File: src/rtl/jk_cmd_seq_if.sv
// Command push channel into jk_cmd_seq: valid/ready handshake carrying a {j,k} code and a cycle count.
interface jk_cmd_seq_if #(
  parameter int CNT_W = 8
);
  logic             i_cmd_valid;
  logic [1:0]       i_cmd;
  logic [CNT_W-1:0] i_cmd_len;
  logic             o_cmd_ready;

  modport master (
    output i_cmd_valid,
    output i_cmd,
    output i_cmd_len,
    input  o_cmd_ready
  );

  modport slave (
    input  i_cmd_valid,
    input  i_cmd,
    input  i_cmd_len,
    output o_cmd_ready
  );
endinterface

File: src/rtl/jk_cmd_seq.sv
// Queues timed J/K commands in a small FIFO and plays each one out on o_j/o_k
// for its requested number of cycles, back-to-back when entries are waiting.
module jk_cmd_seq #(
  parameter int DEPTH = 4,
  parameter int CNT_W = 8
) (
  input  logic                   i_clk,
  input  logic                   i_rst_n,
  jk_cmd_seq_if.slave            cmd,
  output logic                   o_j,
  output logic                   o_k,
  output logic                   o_busy,
  output logic                   o_done,
  output logic [$clog2(DEPTH):0] o_level
);
  localparam int AW = $clog2(DEPTH);

  typedef enum logic {
    IDLE,
    RUN
  } state_t;

  state_t           state_q, state_d;
  logic [AW:0]      wr_ptr_q, wr_ptr_d;
  logic [AW:0]      rd_ptr_q, rd_ptr_d;
  logic [CNT_W-1:0] rem_q, rem_d;
  logic             j_q, j_d;
  logic             k_q, k_d;

  logic [1:0]       mem_code_q [DEPTH];
  logic [CNT_W-1:0] mem_len_q  [DEPTH];

  logic             full;
  logic             empty;
  logic             push;
  logic             pop;
  logic             last;
  logic [1:0]       head_code;
  logic [CNT_W-1:0] head_len;

  // Extra pointer MSB distinguishes full from empty when the index bits match.
  assign full      = (wr_ptr_q[AW] != rd_ptr_q[AW]) &&
                     (wr_ptr_q[AW-1:0] == rd_ptr_q[AW-1:0]);
  assign empty     = (wr_ptr_q == rd_ptr_q);
  assign push      = cmd.i_cmd_valid && !full;
  assign last      = (state_q == RUN) && (rem_q == CNT_W'(1));
  assign pop       = !empty && ((state_q == IDLE) || last);
  assign head_code = mem_code_q[rd_ptr_q[AW-1:0]];
  assign head_len  = mem_len_q[rd_ptr_q[AW-1:0]];

  always_comb begin
    state_d  = state_q;
    wr_ptr_d = wr_ptr_q;
    rd_ptr_d = rd_ptr_q;
    rem_d    = rem_q;
    j_d      = j_q;
    k_d      = k_q;

    if (push) wr_ptr_d = wr_ptr_q + (AW+1)'(1);
    if (pop)  rd_ptr_d = rd_ptr_q + (AW+1)'(1);

    if (pop) begin
      // A zero-length entry is consumed without producing any drive cycle.
      if (head_len != '0) begin
        state_d = RUN;
        rem_d   = head_len;
        j_d     = head_code[1];
        k_d     = head_code[0];
      end else begin
        state_d = IDLE;
        rem_d   = '0;
        j_d     = 1'b0;
        k_d     = 1'b0;
      end
    end else if (state_q == RUN) begin
      if (last) begin
        state_d = IDLE;
        rem_d   = '0;
        j_d     = 1'b0;
        k_d     = 1'b0;
      end else begin
        rem_d = rem_q - CNT_W'(1);
      end
    end
  end

  always_ff @(posedge i_clk or negedge i_rst_n) begin
    if (!i_rst_n) begin
      state_q  <= IDLE;
      wr_ptr_q <= '0;
      rd_ptr_q <= '0;
      rem_q    <= '0;
      j_q      <= 1'b0;
      k_q      <= 1'b0;
    end else begin
      state_q  <= state_d;
      wr_ptr_q <= wr_ptr_d;
      rd_ptr_q <= rd_ptr_d;
      rem_q    <= rem_d;
      j_q      <= j_d;
      k_q      <= k_d;
    end
  end

  always_ff @(posedge i_clk) begin
    if (push) begin
      mem_code_q[wr_ptr_q[AW-1:0]] <= cmd.i_cmd;
      mem_len_q[wr_ptr_q[AW-1:0]]  <= cmd.i_cmd_len;
    end
  end

  assign cmd.o_cmd_ready = !full;
  assign o_j             = j_q;
  assign o_k             = k_q;
  assign o_busy          = (state_q == RUN);
  assign o_done          = last;
  assign o_level         = wr_ptr_q - rd_ptr_q;
endmodule

File: src/flat_wrapper.sv
// flat-port wrapper written by rule: the top's interface ports become plain ports
module jk_cmd_seq_flat 
#(
  parameter int DEPTH = 4,
  parameter int CNT_W = 8
)
  (i_clk, i_rst_n, o_j, o_k, o_busy, o_done, o_level, cmd_i_cmd_valid, cmd_i_cmd, cmd_i_cmd_len, cmd_o_cmd_ready);
  jk_cmd_seq_if #(.CNT_W(CNT_W)) cmd_i ();
  input  logic i_clk;
  input  logic i_rst_n;
  output logic o_j;
  output logic o_k;
  output logic o_busy;
  output logic o_done;
  output logic [$clog2(DEPTH):0] o_level;
  input wire logic [$bits(cmd_i.i_cmd_valid)-1:0] cmd_i_cmd_valid;
  input wire logic [$bits(cmd_i.i_cmd)-1:0] cmd_i_cmd;
  input wire logic [$bits(cmd_i.i_cmd_len)-1:0] cmd_i_cmd_len;
  output wire logic [$bits(cmd_i.o_cmd_ready)-1:0] cmd_o_cmd_ready;
  assign cmd_i.i_cmd_valid = cmd_i_cmd_valid;
  assign cmd_i.i_cmd = cmd_i_cmd;
  assign cmd_i.i_cmd_len = cmd_i_cmd_len;
  assign cmd_o_cmd_ready = cmd_i.o_cmd_ready;
  jk_cmd_seq #(.DEPTH(DEPTH), .CNT_W(CNT_W)) u_core (.i_clk(i_clk), .i_rst_n(i_rst_n), .cmd(cmd_i), .o_j(o_j), .o_k(o_k), .o_busy(o_busy), .o_done(o_done), .o_level(o_level));
endmodule
File: config.mk
export PLATFORM = asap7
export DESIGN_NAME = jk_cmd_seq_flat
export DESIGN_NICKNAME = d
export VERILOG_FILES = /design/src/rtl/jk_cmd_seq_if.sv /design/src/rtl/jk_cmd_seq.sv /design/src/flat_wrapper.sv
export SDC_FILE = /design/constraint.sdc
export NUM_CORES = 1
export LEC_CHECK = 0
export BUFFER_PORTS_ARGS = -buffer_cell BUFx4_ASAP7_75t_R
export CORE_ASPECT_RATIO = 0.75
export CORE_MARGIN = 1
export CORE_UTILIZATION = 45
export CORNER = TC
export CTS_BUF_LIST = BUFx8_ASAP7_75t_R
export CTS_CLUSTER_SIZE = 20
export DETAILED_ROUTE_END_ITERATION = 8
export PLACE_DENSITY_LB_ADDON = 0.2
export SLEW_MARGIN = 0
export SYNTH_ARGS = -nofsm -noshare
export SYNTH_HDL_FRONTEND = slang
export SYNTH_SLANG_ARGS = --single-unit
File: constraint.sdc
# times in ps, capacitances in fF
create_clock -name i_clk -period 340 [get_ports i_clk]
set_input_delay 0 -clock i_clk [delete_from_list [all_inputs] [get_ports i_clk]]
set_output_delay 0 -clock i_clk [all_outputs]
set_load 0.5 [all_outputs]
==> results of run 1 <==
-- flip-flops by register name, indices dropped and copies added, names as in the netlist --
signal,flops
u_core.mem_code_q,8
u_core.mem_len_q,32
u_core.o_busy,1
u_core.o_j,1
u_core.o_k,1
u_core.rd_ptr_q,3
u_core.rem_q,8
u_core.wr_ptr_q,3
-- per-layer routing --
| metal | global-route usage [%] | routed length (um) |
|---|---|---|
| M7 | 0 | 0 |
| M6 | 0 | 0 |
| M5 | 2.49 | 22 |
| M4 | 2.78 | 52 |
| M3 | 11.9 | 321 |
| M2 | 17.8 | 354 |
-- path summary, 6_finish.rpt --
check,slack [ps],start,depth (start not counted),to
setup / recovery,32,u_core.rd_ptr_q[1],6,u_core.o_j
setup reg to reg,32,u_core.rd_ptr_q[1],6,u_core.o_j
max in group asynchronous,309,i_rst_n,4,u_core.o_k
min in group i_clk,17,cmd_i_cmd_len[2],4,u_core.mem_len_q[0][2]
hold / removal,7,i_rst_n,4,u_core.wr_ptr_q[0]
hold reg to reg,66,u_core.mem_len_q[3][7],2,u_core.mem_len_q[3][7]
-- kinds of logic (layout without fill, tap and decap cells) --
kind of cell / count (synthesis) / count (layout) / synth area share (%)
AO/OA/AOI/OAI: 90 / 90 / 23.6
XOR/XNOR: 11 / 11 / 4.18
adder cells (fa/ha/maj): 1 / 1 / 0.472
buffers and inverters: 47 / 96 / 7.96
flip-flops: 57 / 57 / 41.9
other: 1 / 17 / 0.101
AND/OR/NAND/NOR: 100 / 100 / 21.8
-- final cells by class --
| cell class | instances | area [sq um] |
|---|---|---|
| Clock buffer | 10 | 1.75 |
| Tie cell | 17 | 0.744 |
| Clock inverter | 6 | 0.350 |
| Tap cell | 62 | 1.81 |
| Sequential cell | 57 | 18.1 |
| Multi-Input combinational cell | 202 | 21.7 |
| Inverter | 29 | 1.31 |
| Fill cell | 525 | 44.3 |
| Timing Repair Buffer | 51 | 4.48 |
-- metrics by stage --
| stage | cells | setup slack, ps |
|---|---|---|
| final | 434 | 32.4 |
| after floorplan | 323 | 53.6 |
| after global routing | 434 | 22.4 |
| after global placement | 395 | 37.1 |
| after detailed placement | 395 | 34.4 |
| after CTS | 434 | 32.0 |
-- cell usage in the layout (no fill, tap or decap), types with 2 or more instances in the layout --
cell type / instances
NAND2x1: 50
DFFHQNx1: 40
OA21x2: 35
INVx1: 30
BUFx2: 23
BUFx4: 20
DFFASRHQNx1: 17
TIEHIx1: 17
OA211x2: 15
NOR2x1: 12
AO21x1: 10
AO21x2: 10
BUFx8: 10
AND2x2: 8
BUFx3: 7
XNOR2x2: 6
AND3x1: 6
AND4x1: 5
OR2x2: 5
INVx3: 4
OR4x1: 4
AO221x1: 4
OR3x1: 3
OAI21x1: 3
AOI21x1: 3
AO32x1: 3
XNOR2x1: 2
XOR2x2: 2
OR5x1: 2
AO211x2: 2
NAND3x1: 2
-- power by group through the flow --
| stage | combinational, uW | sequential [uW] | clock (uW) |
|---|---|---|---|
| after global routing | 369 | 386 | 190 |
| after detailed placement | 348 | 387 | 0 |
| after CTS | 353 | 382 | 184 |
| after floorplan | 319 | 377 | 0 |
| final | 352 | 381 | 181 |
| after global placement | 345 | 388 | 0 |
-- critical path, cell delays in order (launching register included) --
cell and delay [ps]:
DFFASRHQNx1 79, BUFx6f 44, NAND2x1 12, OA211x2 39, OR4x1 39, OR5x1 54, AO32x1 32
-- what timing repair did --
item	in CTS	in global routing
gates resized for setup	0	0
hold buffers	23	0
setup endpoints to repair	0	0
endpoints found under the hold margin	57	0
==> flow_results.org, run 1 <==
** Worst setup path
- Arrival time reported for the critical path endpoint :: between 300 and 400 ps
- The worst setup path is captured at a flop.
- Of all nets on the critical path, the largest fanout is 35.
- At the worst endpoint, the required time is between 300 and 400 ps.
- Type of element launching the critical path :: flop
- The critical path in this run is classified as flop to flop.

** Power
- Total power consumption of the routed design :: between 900 and 1000 uW
- Int Power :: around 630 uW
- Leakage power of the design :: between 0.04 and 0.05 uW
- Sequential cell fraction of total power :: approximately two fifths
- Across the VDD grid, the largest voltage drop is ~7700 uV.
- Pwr/cell area :: approximately 18000 nW/um^2
- The clock network burns 19.8% of the power.
- Of the total power, combinational logic draws about 39%.
- In this run switching power makes up a little under a third of total power.
- For this design the total switching power over the nets is approximately 280 uW.

** GRT
- Vias in the first global route :: approximately 2500
- Global routing used 7.06% of the available tracks.
- The first global-routing pass estimated 1.22 mm of wire.
- Entering global routing, the biggest net connects 36 pins.
- Summed over all layers, the global routing overflow is 0.

** Placement
- The congestion estimate from routability-driven global placement came to around 0.53.
- Detailed placement ended at an HPWL of approximately 540 um.
- Number of I/O port buffers :: 20
- Once placement finished, the instance area stood at approximately 46 sq um.

** Layout
- Final core utilization :: ~53%
- Design area :: 50.2 sq um
- Syn-to-layout area delta :: 16.1%
- Net count, final :: roughly 380
- The post-route netlist has between 40% and 50% of its cells at a drive strength greater than 1.
- Antenna cells :: 0

** Synthesis
- Ranked by total cell area, the synthesized netlist is headed by DFFHQNx1, DFFASRHQNx1, NAND2x1, OA21x2, OA211x2.
- Among all cell types in the netlist, the one instantiated most often is NAND2x1.
- Summed instance area of the synthesized netlist :: around 43 sq um
- Dividing the synthesized area by the synthesized cell count gives 0.141 sq um.
- The biggest area contributor in the post-synthesis netlist is DFFHQNx1.
- Synth Instances :: a little over 300
- Distinct cell type count after synthesis :: 43
- Fraction of synthesis flops using an asynchronous set or reset pin :: slightly below 30%
- Number of warnings reported in the yosys synthesis log :: 1
- Flops & latches, synth :: 57
- In the synthesized netlist, the cells that appear most often are NAND2x1, DFFHQNx1, OA21x2.
- Post-synthesis sequential area ratio :: 41.9%
- The top cell type by area accounts for 27.0% of the synthesized area.
- For this run, the leading register cell type out of synthesis is DFFHQNx1.

** Clock network
- The number of clock buffers added by TritonCTS is 9.
- Clock tree synthesis selected as its root buffer the cell BUFx8.
- Post-CTS repair timing setup buffer count :: 0
- The longest clock path from root to sink contains 2 buffers.
- CTS saw between 50 and 60 sinks.
- TritonCTS clock tree :: built
- Clock-pin slew was measured on the worst setup and hold paths at 15 ps.
- Count of H-tree levels built during CTS :: 3
- Clock insertion delay at the later pin of the skew report :: roughly 53 ps

** Die
- Die Span X :: 13.3 um
- The initialized floorplan defines 31 standard-cell rows.
- Core Area :: roughly 94 sq um
- Pin placement for this block handled 21 I/O pins.
- Once the floorplan was initialized, standard cells occupied 45.8% of the core.
- Y dimension of the die :: 10.5 um
- Total Die Area :: around 140 sq um

** Timing
- Unrepaired setup endpoints after global routing :: no
- After layout, the worst path uses 90.5% of the clock period.
- Layout Skew :: around 3.3 ps
- Counting I/O delays and the setup requirement, the final critical path takes about 310 ps.
- The final-report hold violation count was 0.
- For the pin with the worst max-slew slack, the measured transition is roughly 120 ps.
- Headroom to the max-slew limit came out at 63.2%.
- The final number of max-transition violations came to 0.
- Maximum clock rate :: about 3.3 GHz
- Setup Total Neg Slack :: 0 ps
- Setup violations remaining at the end of the flow were counted as 0.
- Final hold analysis gives a worst-case slack of about 7 ps.

** Drt
- In the routed design, unresolved DRC markers number 0.
- Total number of vias :: 2815
- Count of routing violations after the opening detailed-route iteration :: 73
- For this run, the detailed router's first-pass iteration total came to 2.
- Via density :: roughly 6.5
- Routed WL :: ~750 um
- The count of nets left with antenna violations once routing finished came out at 0.
- Dividing the detail-routed wire length by the instance count gives approximately 1.7 um.

** Run status
- Result of the run :: complete, no violations

** Run
- MaxCap Viol Count :: 0

** Hold path
- Hold/Removal Path Class :: input pin to async pin
Power figures use the tool's default switching activity.
==> run 2, diff against run 1 <==
Settings changed: PLACE_DENSITY set to 0.68, PLACE_DENSITY_LB_ADDON 0.2 to unset.
==> flow_results.org, run 2 (synthesis results as in run 1) <==
** Clock network
- Clock tree synthesis selected as its root buffer the cell BUFx8.
- The register clock-pin slew on the reported worst setup and hold paths was 14 ps (about the same).
- Count of H-tree levels built during CTS :: 3 (unchanged)
- The number of CTS-inserted buffers came to 9 (unchanged).
- The post-cts repair resize count was 0 (unchanged).
- Clock insertion delay at the later pin of the skew report :: 52 ps (about the same)
- Cts hold-fix bufs :: 24 (+4.3%)
- TritonCTS built the clock tree.
- Clock sinks :: 57 (unchanged)
- Clock tree buffer depth :: 2 (unchanged)
- Post-CTS repair timing setup buffer count :: 0 (unchanged)

** Die
- IO Pins :: 21 (unchanged)
- Total Die Area :: 140 sq um (unchanged)
- Y dimension of the die :: 10.5 um (unchanged)
- The site row count came to 31 (unchanged).
- Starting Density :: 45.8% (unchanged)
- Core Area :: 94.5 sq um (unchanged)
- Die Span X :: 13.3 um (unchanged)

** Worst setup path
- The required time at the worst-slack endpoint is 385 ps (about the same).
- The startpoint identified for the worst register-to-register timing path is u_core.rd_ptr_q[0].
- Crit Path Max Fanout :: 9 (-74%)
- Type of element launching the critical path :: flop
- The data arrival time of the worst path came to 358 ps (+5 ps).
- The critical path starts at u_core.rd_ptr_q[0].
- CP Class :: flop to flop
- STA classifies the critical path endpoint as a flop.

** Drt
- The first-pass detailed-route iteration total is 3 (+1).
- The post-route antenna net violation count is 0 (unchanged).
- The first-iteration detailed-routing DRC count came to 52 (-29%).
- The average wire per standard cell is 1.67 um (-3.7%).
- Total number of vias :: 2805 (-0.36%)
- The routed wire length was 725 um (-3.5%).
- The detailed-route DRC error count was 0 (unchanged).
- The via-per-instance ratio is 6.45 (-0.58%).

** Power
- Leakage power of the design :: 0.0423 uW (-0.34%)
- Proportion of power drawn by combinational gates :: 39.0% (+0.5 points)
- Clock share of power :: 18.8% (-1.0 points)
- Sw Ratio :: 30.7% (about the same)
- The internal power came to 624 uW (-1.5%).
- The peak ir drop on the vdd network came to 5920 uV (-24%).
- Sequential cell fraction of total power :: 42.2% (+0.5 points)
- Net load switching power :: 277 uW (-1.4%)
- The power density over the cells was 18000 nW/um^2 (-1.3%).

** Layout
- The total area of sequential cells was 18.1 sq um (unchanged).
- Relative to the synthesized area, the layout overhead comes to 15.9%.
- Most frequent cells in the layout :: NAND2x1, DFFHQNx1, OA21x2, INVx1, BUFx2
- Leading cell type in the layout, fill and taps excluded :: NAND2x1
- Number of flip-flops in the largest register :: 32 (unchanged)
- The area of the multi-input gates was 21.7 sq um (unchanged).
- Fraction of layout cells with a size suffix above 1 :: 41.6% (+0.16 points)
- Antenna cells :: 0 (unchanged)
- Final-layout fill cell count :: 529 (+0.76%)
- The final-stage net count was 382 (+0.26%).

** GRT
- The first-pass GRT wire length was 1.23 mm (+0.41%).
- The global router's overall resource usage was 6.94% (-0.12 points).
- The number of global-route vias before repair was 2591 (+2.4%).
- Aggregate global routing overflow :: 0 (unchanged)
- The largest net degree at the start of global routing came to 36 (unchanged).

** Hold path
- The worst hold path belongs to the class input pin to async pin.

** Run
- MaxCap Viol Count :: 0 (unchanged)

** Placement
- Number of I/O port buffers :: 20 (unchanged)
- HPWL after detailed placement :: 516 um (-3.9%)
- The routability congestion estimate is 0.536 (+0.22%).

** Timing
- Setup Total Neg Slack :: 0 ps (unchanged)
- The final-layout worst hold slack was 9.68 ps (+2.66 ps).
- Setup Viol. Count Final :: 0 (unchanged)
- The slew at the pin closest to its max-slew limit is 120 ps (+1.84 ps).
- Layout Skew :: 2.88 ps (-0.463 ps)
- The final-report hold violation count is 0 (unchanged).
- Final critical path time including I/O delays and setup :: 313 ps (+5.34 ps)
- Maximum clock rate :: 3.20 GHz (-1.7%)
- Crit share post-route :: 92.1% (+1.6 points)
- Remaining max-slew budget at the tightest pin :: 62.6% (-0.58 points)
- Setup repair after global routing left no endpoint under its margin.
- The final number of max-transition violations was 0 (unchanged).

** Run status
- The flow ran to the end, and the final reports show no timing, DRC or antenna violations.
[run 2: changes by cell type in the layout (fill, tap and decap cells not counted)]
cell / before / now
BUFx2: 23 / 24
BUFx8: 10 / 9
INVx2: 1 / 3
INVx3: 4 / 3
[run 2: stage by stage]
step	std cells	setup WS [ps]	area [sq um]	total power, uW	util [%]
finish	435	27.0	50.1	901	53.1
global placement	395	32.7	46.4	732	49.1
detailed placement	395	31.6	46.4	732	49.1
floorplan	323	53.6	43.9	695	-
CTS	435	28.1	50.1	905	53.1
global route	435	14.8	50.1	934	53.1
[run 2: final timing paths]
path                                                end  slack, ps  depth (start not counted)
worst min register to register   u_core.mem_len_q[2][4]         66                          2
max in group asynchronous                    u_core.o_j        309                          4
worst max-delay path                         u_core.o_k         27                          5
worst min-delay path                 u_core.wr_ptr_q[0]         10                          4
worst max register to register               u_core.o_k         27                          5
min in group i_clk              u_core.mem_code_q[1][0]         17                          4
[run 2: final cells by class]
type                       instances  area share [%]
timing repair buffer              52            9.07
clock buffer                       9            3.14
clock inverter                     7           0.785
tie                               17            1.48
inverter                          29            2.62
sequential                        57            36.1
tap                               62            3.61
multi-input combinational        202            43.2
[run 2: power groups by stage]
stage	Clock, uW	Sequential, uW	Combinational, uW
CTS	172	381	353
global placement	0	386	346
floorplan	0	377	319
finish	169	380	351
global route	179	385	370
detailed placement	0	385	347
[run 2: metal layers]
| layer | part of all wire [%] | global-route usage, % | vias up | wire [um] |
|---|---|---|---|---|
| M5 | 2.5 | 2.28 | 0 | 18 |
| M4 | 6.8 | 2.84 | 18 | 49 |
| M3 | 44 | 11.9 | 98 | 316 |
| M6 | 0 | 0 | 0 | 0 |
| M2 | 47 | 17.3 | 1546 | 341 |
| M7 | 0 | 0 | - | 0 |
| M1 | - | - | 1143 | - |
[run 2: critical path, stage by stage (launching register included)]
cell,delay [ps]
DFFASRHQNx1,83
INVx1,44
OA211x2,56
OR4x1,38
OR5x1,52
AO32x1,32
